$ cat src/rtl/tdm_mux_4to1_pkg.sv
// Shared constants and the channel-index type for the 4-channel TDM mux.
package tdm_pkg;
    localparam int NUM_CH = 4;
    localparam int SEL_W  = 2;

    typedef logic [SEL_W-1:0] sel_t;
endpackage

$ cat src/rtl/tdm_mux_4to1_arb.sv
// Combinational 4-way round-robin arbiter: search starts one past the last
// granted channel and wraps, so the last winner has the lowest priority.
module rr_arbiter_4
    import tdm_pkg::*;
(
    input  logic [NUM_CH-1:0] req,
    input  logic              en,
    input  sel_t              last,
    output logic [NUM_CH-1:0] gnt,
    output sel_t              gnt_idx,
    output logic              gnt_vld
);
    sel_t cand;

    always_comb begin
        gnt     = '0;
        gnt_idx = last;
        gnt_vld = 1'b0;
        cand    = last;
        for (int k = 1; k <= NUM_CH; k++) begin
            cand = sel_t'(int'(last) + k);
            if (en && !gnt_vld && req[cand]) begin
                gnt[cand] = 1'b1;
                gnt_idx   = cand;
                gnt_vld   = 1'b1;
            end
        end
    end
endmodule

$ cat src/rtl/tdm_mux_4to1.sv
// Four-channel round-robin TDM merger with registered output beat and
// source index, valid/ready on every side.
module tdm_mux_4to1
    import tdm_pkg::*;
#(
    parameter int DATA_W = 1
) (
    input  logic                     clk,
    input  logic                     rst_n,
    input  logic [NUM_CH-1:0]        in_valid,
    input  logic [NUM_CH*DATA_W-1:0] in_data,
    output logic [NUM_CH-1:0]        in_ready,
    output logic                     out_valid,
    output logic [DATA_W-1:0]        out_data,
    output sel_t                     out_sel,
    input  logic                     out_ready
);
    logic              out_valid_q, out_valid_d;
    logic [DATA_W-1:0] out_data_q, out_data_d;
    sel_t              out_sel_q, out_sel_d;
    sel_t              last_q, last_d;

    logic              load;
    logic [NUM_CH-1:0] gnt;
    sel_t              gnt_idx;
    logic              gnt_vld;

    assign load = !out_valid_q || out_ready;

    // Gating with rst_n keeps in_ready low for every cycle reset is held.
    rr_arbiter_4 u_arb (
        .req     (in_valid),
        .en      (load && rst_n),
        .last    (last_q),
        .gnt     (gnt),
        .gnt_idx (gnt_idx),
        .gnt_vld (gnt_vld)
    );

    assign in_ready = gnt;

    always_comb begin
        out_valid_d = out_valid_q;
        out_data_d  = out_data_q;
        out_sel_d   = out_sel_q;
        last_d      = last_q;
        if (load) begin
            out_valid_d = gnt_vld;
            if (gnt_vld) begin
                out_data_d = in_data[gnt_idx*DATA_W +: DATA_W];
                out_sel_d  = gnt_idx;
                last_d     = gnt_idx;
            end
        end
    end

    always_ff @(posedge clk) begin
        if (!rst_n) begin
            out_valid_q <= 1'b0;
            out_data_q  <= '0;
            out_sel_q   <= '0;
            last_q      <= sel_t'(NUM_CH - 1);
        end else begin
            out_valid_q <= out_valid_d;
            out_data_q  <= out_data_d;
            out_sel_q   <= out_sel_d;
            last_q      <= last_d;
        end
    end

    assign out_valid = out_valid_q;
    assign out_data  = out_data_q;
    assign out_sel   = out_sel_q;
endmodule
$ cat config.mk
export PLATFORM = ihp-sg13g2
export DESIGN_NAME = tdm_mux_4to1
export DESIGN_NICKNAME = d
export VERILOG_FILES = /design/src/rtl/tdm_mux_4to1_pkg.sv /design/src/rtl/tdm_mux_4to1_arb.sv /design/src/rtl/tdm_mux_4to1.sv
export SDC_FILE = /design/constraint.sdc
export NUM_CORES = 1
export LEC_CHECK = 0
export ABC_AREA = 1
export CORE_AREA = 24 24 87 90
export DETAILED_ROUTE_END_ITERATION = 8
export DIE_AREA = 0 0 111 114
export DONT_BUFFER_PORTS = 1
export PLACE_DENSITY = 0.5
export SYNTH_ARGS = -nofsm -noshare
export SYNTH_HDL_FRONTEND = slang
export SYNTH_SLANG_ARGS = --single-unit
$ cat constraint.sdc
create_clock -name clk -period 3.1 [get_ports clk]
set_input_delay 0.93 -clock clk [delete_from_list [all_inputs] [get_ports clk]]
set_output_delay 0.93 -clock clk [all_outputs]
set_load 0.01 [all_outputs]
== Word level (Yosys, flattened, before mapping) ==
Index checks and enable logic that the tools add are counted.
Cells by class
  $add $sub $neg: 4
  magnitude comparators: 8
  shift-type cells: 1
  mux-type cells: 28
  bitwise operators: 3
  reductions and logical operators: 18
Operators with widths (count)
  $mux 4: 4
  $logic_and 1x1->1: 12
  $lt 2x3->1 const B: 4
  $mux 1: 12
  $or 4x4->4: 3
  $bmux 1 s2: 4
  $demux 1 s2: 4
  $ge 2x1->1 const B: 4
  $mux 2: 4
  $add 2x1->2 const B: 2
  $add 2x2->2 const B: 2
  $logic_not 1->1: 4
  $shiftx 4x3->1: 1
  $reduce_and 2->1: 1
  $logic_or 1x1->1: 1
Storage, ports and cells
  register bits: 6
  bits of input ports: 11
  output and inout bits: 8

== Logic depth before layout (Yosys ltp) ==
Gate-level depths: netlist (run 1).
  word-level depth: 18
  mapped depth: 15
  depth with buffers taken out: 15

== Cells and area by module ==
From an unflattened synthesis (run 1), not the netlist that was laid out.
Unflattened totals
  cells, all modules: 119
  area, all modules: 1277.3 sq um
By module, submodules not included
  rr_arbiter_4: instances 1, cells an instance 83, area each 705.8 sq um, sequential area each 0.0 sq um
  tdm_mux_4to1: instances 1, cells an instance 36, area each 571.5 sq um, sequential area each 293.9 sq um

== Worst setup path before layout (run 1) ==
No wires, ideal clock.
  path type: in2out
  start point: input out_ready
  end point: output in_ready[2]
  data arrival time: 1.649 ns
  data required time: 2.170 ns
  slack: 0.521 ns
  stages: 11
  buffers on the path: 0
  path through: inv_1 > nand2_1 > nand2_1 > inv_2 > nand2_1 > nor2b_1 > nor2_2 > nand2_2 > nor2_1 > nand2_1 > nand4_1
Between the ends
  cells in the longest elaborated chain, start to end: 16
RTL lines
  start, declared: line tdm_mux_4to1.sv:16  | input logic out_ready
  $logic_or 1x1->1 *: line tdm_mux_4to1.sv:28  | assign load = !out_valid_q || out_ready;
  $logic_and 1x1->1 *: line tdm_mux_4to1.sv:33  | .en (load && rst_n),
  $logic_and 1x1->1: line tdm_mux_4to1_arb.sv:22  | if (en && !gnt_vld && req[cand]) begin
  $mux 1: line tdm_mux_4to1_arb.sv:22
  $logic_not 1->1: line tdm_mux_4to1_arb.sv:22
  $logic_and 1x1->1 (2 in series): line tdm_mux_4to1_arb.sv:22
  $mux 1: line tdm_mux_4to1_arb.sv:22
  $logic_not 1->1: line tdm_mux_4to1_arb.sv:22
  $logic_and 1x1->1 (2 in series): line tdm_mux_4to1_arb.sv:22
  $mux 1: line tdm_mux_4to1_arb.sv:22
  $logic_not 1->1: line tdm_mux_4to1_arb.sv:22
  $logic_and 1x1->1 (2 in series): line tdm_mux_4to1_arb.sv:22
  $mux 4 *: line tdm_mux_4to1_arb.sv:22
  end, declared: line tdm_mux_4to1.sv:12  | output logic [NUM_CH-1:0] in_ready,
Mark *: on every way between the ends. The rest lies on a longest branch, timed or not.

== Worst setup path in the final report (run 1) ==
  start point: input out_ready
  end point: output in_ready[1]
Same word-level chain as after synthesis.

==> flow_summary.yaml, run 1 <==
status:
  status: "finished clean"
route:
  drt-metal2-wl_um: 1460
  vias_per_cell: 5.68
  wirelength_um: 2710
  dr_wl_metal4_um: 18
  wl_metal3_um: 1230
  firstDrtPassIters: 4
  via_count: 750
  ant_nets: 0
  drc: 0
  dr.first_iter.drc_count: 64
  detail_route.wl_per_cell_um: 20.5
cts:
  cts_hold_buf: 0
  cts_tree: "built"
  clock-sinks: 6
  cts_buffer_depth: 2
  htree_levels: 1
  cts_made_buffers: 3
  cts_resized: 0
  cts_root_buf: "buf_2"
  postCtsSetupBuffers: 0
  clkTransAtPathRegs_ps: 40
  worstSkewPairLatency_ps: 140
sta:
  tightest_slew_ps: 207
  period_share_pct: 88.1
  finClkSkew_ps: 1.13
  timing.final.ws_setup_ps: 369
  fin_crit_ps: 2730
  clock.fmax_mhz: 366
  final_max_slew_viol_count: 0
  max-slew-margin-rel_pct: 91.7
  final.setup.tns_ps: 0
  setup_viol: 0
  drv_fanout: 0
  rsz0062_at_grt: "no"
  hold_viol: 0
global_routing:
  grt_pass1_vias: 793
  grt_max_degree: 9
  grt_remaining_overflow: 0
  track_usage_pct: 3.11
  grt_pass1_wl_um: 4440
  antenna_found_initial: 0
cells_and_area:
  final_util_pct: 35.6
  fin_area_um2: 1360
  final_nets: 145
  drive_gt1_share_pct: 15.9
  area_growth_pct: 0.000221
  num_antenna_cells: 0
power:
  leakage_nw: 154
  power_density_nw_per_um2: 428
  combPwrFrac_pct: 63.6
  seq_power_share_pct: 30.3
  swShare_pct: 49.7
  irDropWorstVdd_v: 0.00213
  p_clk_share_pct: 6.1
  switchingPower_mw: 0.288
  p_int_mw: 0.292
worst_setup_path:
  cpPeakStageDelay_ps: 180
  critPathArrivalTime_ps: 1800
  end_kind: "output port"
  path_cells: "inv_1 -> nand2_1 -> nand2_1 -> inv_2 -> nand2_1 -> nor2b_1 -> nor2_2 -> nand2_2 -> nor2_1 -> nand2_1 -> nand4_1"
  cpMostUsedCell: "nand2_1"
  critPathBufInv: 2
  cp.required_ps: 2170
  path_class: "input pin to output port"
  cp_max_fo: 6
  critPathLaunchType: "input pin"
  slowest_stage: "nand4_1"
  critPathTopFamily: "simple AND/OR/NAND/NOR gates"
synth:
  synth_common_cells: "nand2_1 (42), nand3_1 (25), inv_1 (10)"
  synth_area_um2: 1360
  syn_inst: 123
  synth_flop_cell: "dfrbpq_1"
  yosysWarnings: 1
  synth_most_common_cell: "nand2_1"
  synth.avg_cell_area_um2: 11.0
  ys_seq_area_share_pct: 21.7
  yosys.area.top_type: "nand2_1"
  yosysTopAreaCellShare_pct: 22.5
  synth.area.top_cells: "nand2_1 (22%), dfrbpq_1 (22%), nand3_1 (17%)"
  ys_seq_elements: 6
  synth_cell_type_count: 20
placed_design:
  dpl_cell_area_um2: 1330
  place.port_buffers: 0
  place_hpwl_um: 2370
  routabilityCongestion: 0.491
  pre_cts_slack_ps: 354
job:
  drv_cap: 0
floorplan:
  start_util_pct: 35.6
  die-area_um2: 12700
  ioPinCount: 19
  taps: 0
  row_count: 16
  die_y_um: 114
  core_area_um2: 3800
  die_w_um: 111
min_path:
  hp-class: "flip-flop to flip-flop"
==> metal layers <==
metal | track usage, % | part of all wire, % | vias up
Metal5 | 0 | 0 | -
Metal4 | 0 | 0.66 | 0
Metal3 | 5.17 | 45 | 11
Metal2 | 7.60 | 54 | 325
Metal1 | - | - | 414
==> flip-flops by register name, summed over array words and instances, names as in the netlist <==
signal     cells
last_q         2
out_data       1
out_valid      1
out_sel        2
==> cell usage in the layout, fill, tap and decap left out, types with 3 or more instances in the layout <==
| cell | count |
|---|---|
| buf_1 | 4 |
| buf_2 | 3 |
| nor2b_1 | 3 |
| inv_1 | 10 |
| dfrbpq_1 | 6 |
| nand4_1 | 4 |
| nand2_1 | 42 |
| nand3_1 | 25 |
| nor2_1 | 4 |
| a21oi_1 | 4 |
| nand2_2 | 8 |
| tiehi | 6 |
==> through the flow <==
step | power (mW) | hold slack (ps) | instances
after global routing | 0.642 | 369 | 132
after detailed placement | 0.548 | 335 | 129
after global placement | 0.551 | 336 | 129
final | 0.580 | 337 | 132
after CTS | 0.586 | 348 | 132
after floorplan | 0.512 | 303 | 128
==> final timing paths <==
check | startpoint | to | slack, ps | cells past startpoint
min reg2reg | out_sel[1] | out_sel[1] | 340 | 2
max | out_ready | in_ready[1] | 370 | 11
min | out_sel[1] | out_sel[1] | 340 | 2
max reg2reg | last_q[0] | out_data | 1510 | 14
==> cell type report <==
type                       count  area (um2)
tie                            6        43.5
sequential                     6         294
inverter                      14        98.0
multi-input combinational     99         864
timing repair buffer           4        29.0
fill                         268        2450
clock buffer                   3        27.2
==> power by group through the flow <==
stage / clock network (mW) / registers, mW / logic (mW)
after floorplan: 0 / 0.165 / 0.346
after global placement: 0 / 0.179 / 0.372
after detailed placement: 0 / 0.179 / 0.370
after CTS: 0.0365 / 0.178 / 0.371
after global routing: 0.0414 / 0.181 / 0.420
final: 0.0355 / 0.176 / 0.369
==> worst min-delay path, cell delays in order (launching register included) <==
cell      delay, ps
dfrbpq_1        200
nand2_1          50
a21oi_1          50
==> cells by family (layout without fill, tap and decap cells) <==
kind of cell / after synthesis / in the layout / share of synthesized area (%)
other: 1 / 6 / 0.535
AND/OR/NAND/NOR: 90 / 90 / 56.5
flip-flops: 6 / 6 / 21.7
XOR/XNOR: 1 / 1 / 1.07
AO/OA/AOI/OAI: 8 / 8 / 6.16
buffers and inverters: 17 / 21 / 14.1
Note: power is estimated with default switching activity, not from simulation.
==> inputs of run 2 (changes only) <==
--- a/config.mk
+++ b/config.mk
@@ -10,7 +10,9 @@
 export DETAILED_ROUTE_END_ITERATION = 8
 export DIE_AREA = 0 0 111 114
 export DONT_BUFFER_PORTS = 1
-export PLACE_DENSITY = 0.5
+export GPL_TIMING_DRIVEN = 0
+export PLACE_DENSITY = 0.48
 export SYNTH_ARGS = -nofsm -noshare
 export SYNTH_HDL_FRONTEND = slang
+export SYNTH_HIERARCHICAL = 1
 export SYNTH_SLANG_ARGS = --single-unit
==> run 2 against run 1 <==
Sequential power shrank 6%. Non-clock buffer count shrank 1. Final cell count shrank 2.3%. Critical path depth shrank 2. Count of clock-buffer cells in the layout is the same. Via count shrank 9.1%. Maximum frequency shrank 0.86%. Highest routed layer unchanged.
==> flow_summary.yaml, run 2 <==
placed_design:
  place.port_buffers: 0
  place_hpwl_um: 2080
  routabilityCongestion: 0.467
  dpl_cell_area_um2: 1330
worst_setup_path:
  critPathLaunchType: "input pin"
  path_class: "input pin to output port"
  cpPeakStageDelay_ps: 190
  critPathArrivalTime_ps: 1820
  slowest_stage: "a21oi_1"
  critPathTopFamily: "simple AND/OR/NAND/NOR gates"
  worstSetupStartpoint: "rst_n"
  cp_max_fo: 5
  path_cells: "inv_1 -> a21oi_1 -> nand2_1 -> nor2_1 -> nor2_2 -> nand2_2 -> nor2_1 -> nor2_1 -> nand2_1"
  end_kind: "output port"
  cp.required_ps: 2170
  rr_startpoint: "last_q[0]"
  cpMostUsedCell: "nor2_1"
  critPathBufInv: 1
min_path:
  hp-class: "flip-flop to flip-flop"
  worstHoldStart: "out_sel[0]"
cts:
  cts_buffer_depth: 2
  cts_hold_buf: 0
  postCtsSetupBuffers: 0
  cts_made_buffers: 3
  clock-sinks: 6
  cts_tree: "built"
  cts_resized: 0
  htree_levels: 1
  cts_root_buf: "buf_2"
  clkTransAtPathRegs_ps: 40
  worstSkewPairLatency_ps: 150
route:
  firstDrtPassIters: 4
  wl_metal3_um: 963
  ant_nets: 0
  drc: 0
  vias_per_cell: 5.29
  detail_route.wl_per_cell_um: 19.0
  drt-metal2-wl_um: 1430
  wirelength_um: 2460
  dr_wl_metal4_um: 59
  dr.first_iter.drc_count: 23
  via_count: 682
power:
  power_density_nw_per_um2: 383
  irDropWorstVdd_v: 0.00307
  leakage_nw: 157
  total_power_mw: 0.519
synth:
  synth_area_um2: 1280
  synth_flop_cell: "dfrbpq_1"
  syn_inst: 119
  yosys.area.top_type: "dfrbpq_1"
  synth.avg_cell_area_um2: 10.7
  synth.area.top_cells: "dfrbpq_1 (23%), nand2_1 (22%), nand2_2 (10%)"
  ys_seq_elements: 6
  synth_common_cells: "nand2_1 (39), inv_1 (13), nand2_2 (12), nor2_1 (12), nand3_1 (8)"
  synth_most_common_cell: "nand2_1"
  ys_seq_area_share_pct: 23.0
  yosysWarnings: 4
  synth_cell_type_count: 19
  yosysTopAreaCellShare_pct: 23.0
global_routing:
  grt_remaining_overflow: 0
  grt_pass1_vias: 674
  grt_pass1_wl_um: 4080
  antenna_found_initial: 0
  track_usage_pct: 2.93
  grt_max_degree: 9
job:
  drv_cap: 0
sta:
  finClkSkew_ps: 3.72
  fin_crit_ps: 2750
  drv_fanout: 0
  rsz0062_at_grt: "no"
  tightest_slew_ps: 202
  clock.fmax_mhz: 363
  final.setup.tns_ps: 0
  final_max_slew_viol_count: 0
  setup_viol: 0
  max-slew-margin-rel_pct: 91.9
  hold_viol: 0
  period_share_pct: 88.9
floorplan:
  die_y_um: 114
  start_util_pct: 33.6
  ioPinCount: 19
  core_area_um2: 3800
  taps: 0
  die-area_um2: 12700
  row_count: 16
  die_w_um: 111
cells_and_area:
  fin_area_um2: 1360
  final_common_cell: "nand2_1"
  final_nets: 142
  num_antenna_cells: 0
  fillers: 261
  layout_common_cells: "nand2_1 (39), inv_1 (13), nand2_2 (12), nor2_1 (12), nand3_1 (8)"
  area_growth_pct: 6.11
  drive_gt1_share_pct: 22.5
status:
  status: "finished clean"
-- run 2: cell count changes after synthesis, moves of 2 or more --
cell     before  now
nor2b_1       3    1
inv_1        10   13
nand3_1      25    8
nand2_2       8   12
nand4_1       4    0
nand2_1      42   39
o21ai_1       2    7
buf_8         2    0
nor2_1        4   12
-- run 2: final cells by class --
cell class / count / area (um2) / area share, %
Multi-Input combinational cell: 93 / 816 / 60.2
Sequential cell: 6 / 294 / 21.7
Inverter: 18 / 114 / 8.43
Buffer: 1 / 45.4 / 3.35
Tie cell: 6 / 43.5 / 3.21
Clock buffer: 3 / 27.2 / 2.01
Timing Repair Buffer: 2 / 14.5 / 1.07
-- run 2: worst paths after layout --
kind	cells past startpoint	endpoint	slack (ps)
min reg2reg	2	out_sel[0]	350
max reg2reg	15	out_data	1400
max	9	in_ready[2]	350
min	2	out_sel[0]	350
-- run 2: cells by family after synthesis --
kind of cell    after synthesis  share of synthesized area [%]
buf+inv                      19                           12.5
compound gates               13                           10.5
xor+xnor                      2                           2.27
simple gates                 78                           51.1
other cells                   1                          0.568
flops                         6                           23.0
-- run 2: per-stage QoR --
step                cells  setup slack (ps)  hold WS [ps]  util (%)
CTS                   129               311           365      35.6
floorplan             124               511           317         -
finish                129               345           349      35.6
global placement      124               311           347      34.5
detailed placement    126               309           347      34.9
global route          129               201           389      35.6
-- run 2: layer usage --
layer	part of all wire (%)	GRT usage, %
Metal5	0	0
Metal3	39	3.95
Metal2	58	8.37
Metal4	2.4	0
-- run 2: power breakdown --
part / switching, mW / internal (mW) / total, mW
Clock: 0.0184 / 0.0190 / 0.0376
Combinational: 0.196 / 0.120 / 0.316
Sequential: 0.0200 / 0.145 / 0.165
-- run 2: tightest hold or removal path: cells and delay by family (launching register included) --
kind               cells  cell delay (ps)
and+or+nand+nor        1               60
DFF                    1              200
AOI/OAI and AO/OA      1               60
==> inputs of run 3 (changes only) <==
--- a/config.mk
+++ b/config.mk
@@ -6,12 +6,12 @@
 export NUM_CORES = 1
 export LEC_CHECK = 0
 export ABC_AREA = 1
+export BUFFER_PORTS_ARGS = -buffer_cell sg13g2_buf_2
 export CORE_AREA = 24 24 87 90
 export DETAILED_ROUTE_END_ITERATION = 8
 export DIE_AREA = 0 0 111 114
-export DONT_BUFFER_PORTS = 1
 export GPL_TIMING_DRIVEN = 0
-export PLACE_DENSITY = 0.48
+export PLACE_DENSITY = 0.54
 export SYNTH_ARGS = -nofsm -noshare
 export SYNTH_HDL_FRONTEND = slang
 export SYNTH_HIERARCHICAL = 1
==> run 3 against run 2 <==
Setup slack got worse by 140 ps. Core utilization increased by 4.3 points. Worst hold slack got worse by 34 ps. Largest cell class unchanged.
==> flow_summary.yaml, run 3 (same netlist as run 2, synthesis figures left out) <==
status:
  status: "finished clean"
sta:
  rsz0062_at_grt: "no"
  hold_ws_ps: 314
  finClkSkew_ps: 5.01
  final.setup.tns_ps: 0
  max-slew-margin-rel_pct: 92.3
  clock.fmax_mhz: 346
  drv_fanout: 0
  setup_viol: 0
  hold_viol: 0
  period_share_pct: 93.2
  fin_crit_ps: 2890
  tightest_slew_ps: 194
  final_max_slew_viol_count: 0
placed_design:
  place.port_buffers: 18
  place_hpwl_um: 2170
  routabilityCongestion: 0.484
worst_setup_path:
  r2r_slack_ps: 1380
  cp_max_fo: 5
  cpPeakStageDelay_ps: 190
  cpMostUsedCell: "nor2_1"
  critPathArrivalTime_ps: 1960
  critPathTopFamily: "simple AND/OR/NAND/NOR gates"
  path_cells: "buf_2 -> inv_1 -> a21oi_1 -> nand2_1 -> nor2_1 -> nor2_2 -> nand2_2 -> nor2_1 -> nor2_1 -> nand2_1 -> buf_2"
  rr_startpoint: "last_q[0]"
  critPathBufInv: 3
  rr_worst_depth: 15
  end_kind: "output port"
  path_class: "input pin to output port"
  cp.required_ps: 2170
  critPathLaunchType: "input pin"
  slowest_stage: "a21oi_1"
  reg2reg_to: "out_data"
route:
  detail_route.wl_per_cell_um: 17.3
  dr.first_iter.drc_count: 35
  via_count: 742
  vias_per_cell: 5.05
  wirelength_um: 2540
  drt-metal2-wl_um: 1440
  drc: 0
  ant_nets: 0
  firstDrtPassIters: 4
  dr_wl_metal4_um: 12
  wl_metal3_um: 1090
cts:
  cts_resized: 0
  clkTransAtPathRegs_ps: 40
  cts_hold_buf: 0
  htree_levels: 1
  postCtsSetupBuffers: 0
  cts_tree: "built"
  cts_made_buffers: 3
  clock-sinks: 6
  worstSkewPairLatency_ps: 140
  cts_root_buf: "buf_2"
  cts_buffer_depth: 2
power:
  power_density_nw_per_um2: 364
  irDropWorstVdd_v: 0.00382
  leakage_nw: 148
cells_and_area:
  area_growth_pct: 18.9
  drive_gt1_share_pct: 32.0
  layout_common_cells: "nand2_1 (39), buf_2 (21), inv_1 (13)"
  final_nets: 160
  num_antenna_cells: 0
  final_common_cell: "nand2_1"
global_routing:
  metal3_usage_pct: 4.83
  grt_pass1_vias: 803
  grt_pass1_wl_um: 4410
  use_metal2_pct: 7.94
  antenna_found_initial: 0
  grt.busiest_layer: "Metal2"
  track_usage_pct: 3.09
  grt_max_degree: 9
  grtUsagemetal4_pct: 0
  grt_remaining_overflow: 0
min_path:
  hold_path_end: "out_sel[1]"
  worstHoldStart: "out_sel[1]"
  hp-class: "flip-flop to flip-flop"
  hold_path_depth: 2
floorplan:
  taps: 0
  ioPinCount: 19
  die_w_um: 111
  row_count: 16
  die-area_um2: 12700
  start_util_pct: 33.6
  core_area_um2: 3800
  die_y_um: 114
job:
  drv_cap: 0
[run 3: metrics by stage]
step	cells	area [um2]	power, mW	setup WS [ps]	util [%]
floorplan	124	1310	0.427	511	-
global placement	142	1480	0.513	206	38.8
detailed placement	144	1490	0.519	192	39.2
CTS	147	1520	0.558	191	39.9
global route	147	1520	0.612	42.4	39.9
finish	147	1520	0.552	209	39.9
[run 3: area by class of cell]
class / count / area, um2
fillers: 263 / 2280
multi-input cells: 93 / 816
flip-flops and latches: 6 / 294
repair buffers: 20 / 178
inverters: 18 / 114
plain buffers: 1 / 45.4
tie cells: 6 / 43.5
clock buffers: 3 / 27.2
[run 3: worst min-delay path: cells and delay by family, from the launching register on]
kind | cells | cell delay, ps
flops | 1 | 180
compound gates | 1 | 50
simple gates | 1 | 50
[run 3: metal layers]
| metal | share of wire [%] | vias up |
|---|---|---|
| Metal5 | 0 | - |
| Metal4 | 0.47 | 0 |
| Metal3 | 43 | 4 |
| Metal2 | 57 | 322 |
| Metal1 | - | 416 |
[run 3: power by group]
| group | switching [mW] | internal (mW) |
|---|---|---|
| clock | 0.0175 | 0.0190 |
| combinational | 0.212 | 0.145 |
| sequential | 0.0129 | 0.145 |
| total | 0.243 | 0.309 |
[run 3: how the worst max path moves through the flow]
stage,startpoint,end,slack [ps],cells past startpoint
2_1_floorplan,rst_n,in_ready[2],510,9
5_1_grt,rst_n,in_ready[0],40,11
4_1_cts,rst_n,in_ready[2],190,11
3_5_place_dp,rst_n,in_ready[2],190,11
6_report,rst_n,in_ready[2],210,11
3_3_place_gp,rst_n,in_ready[2],210,11
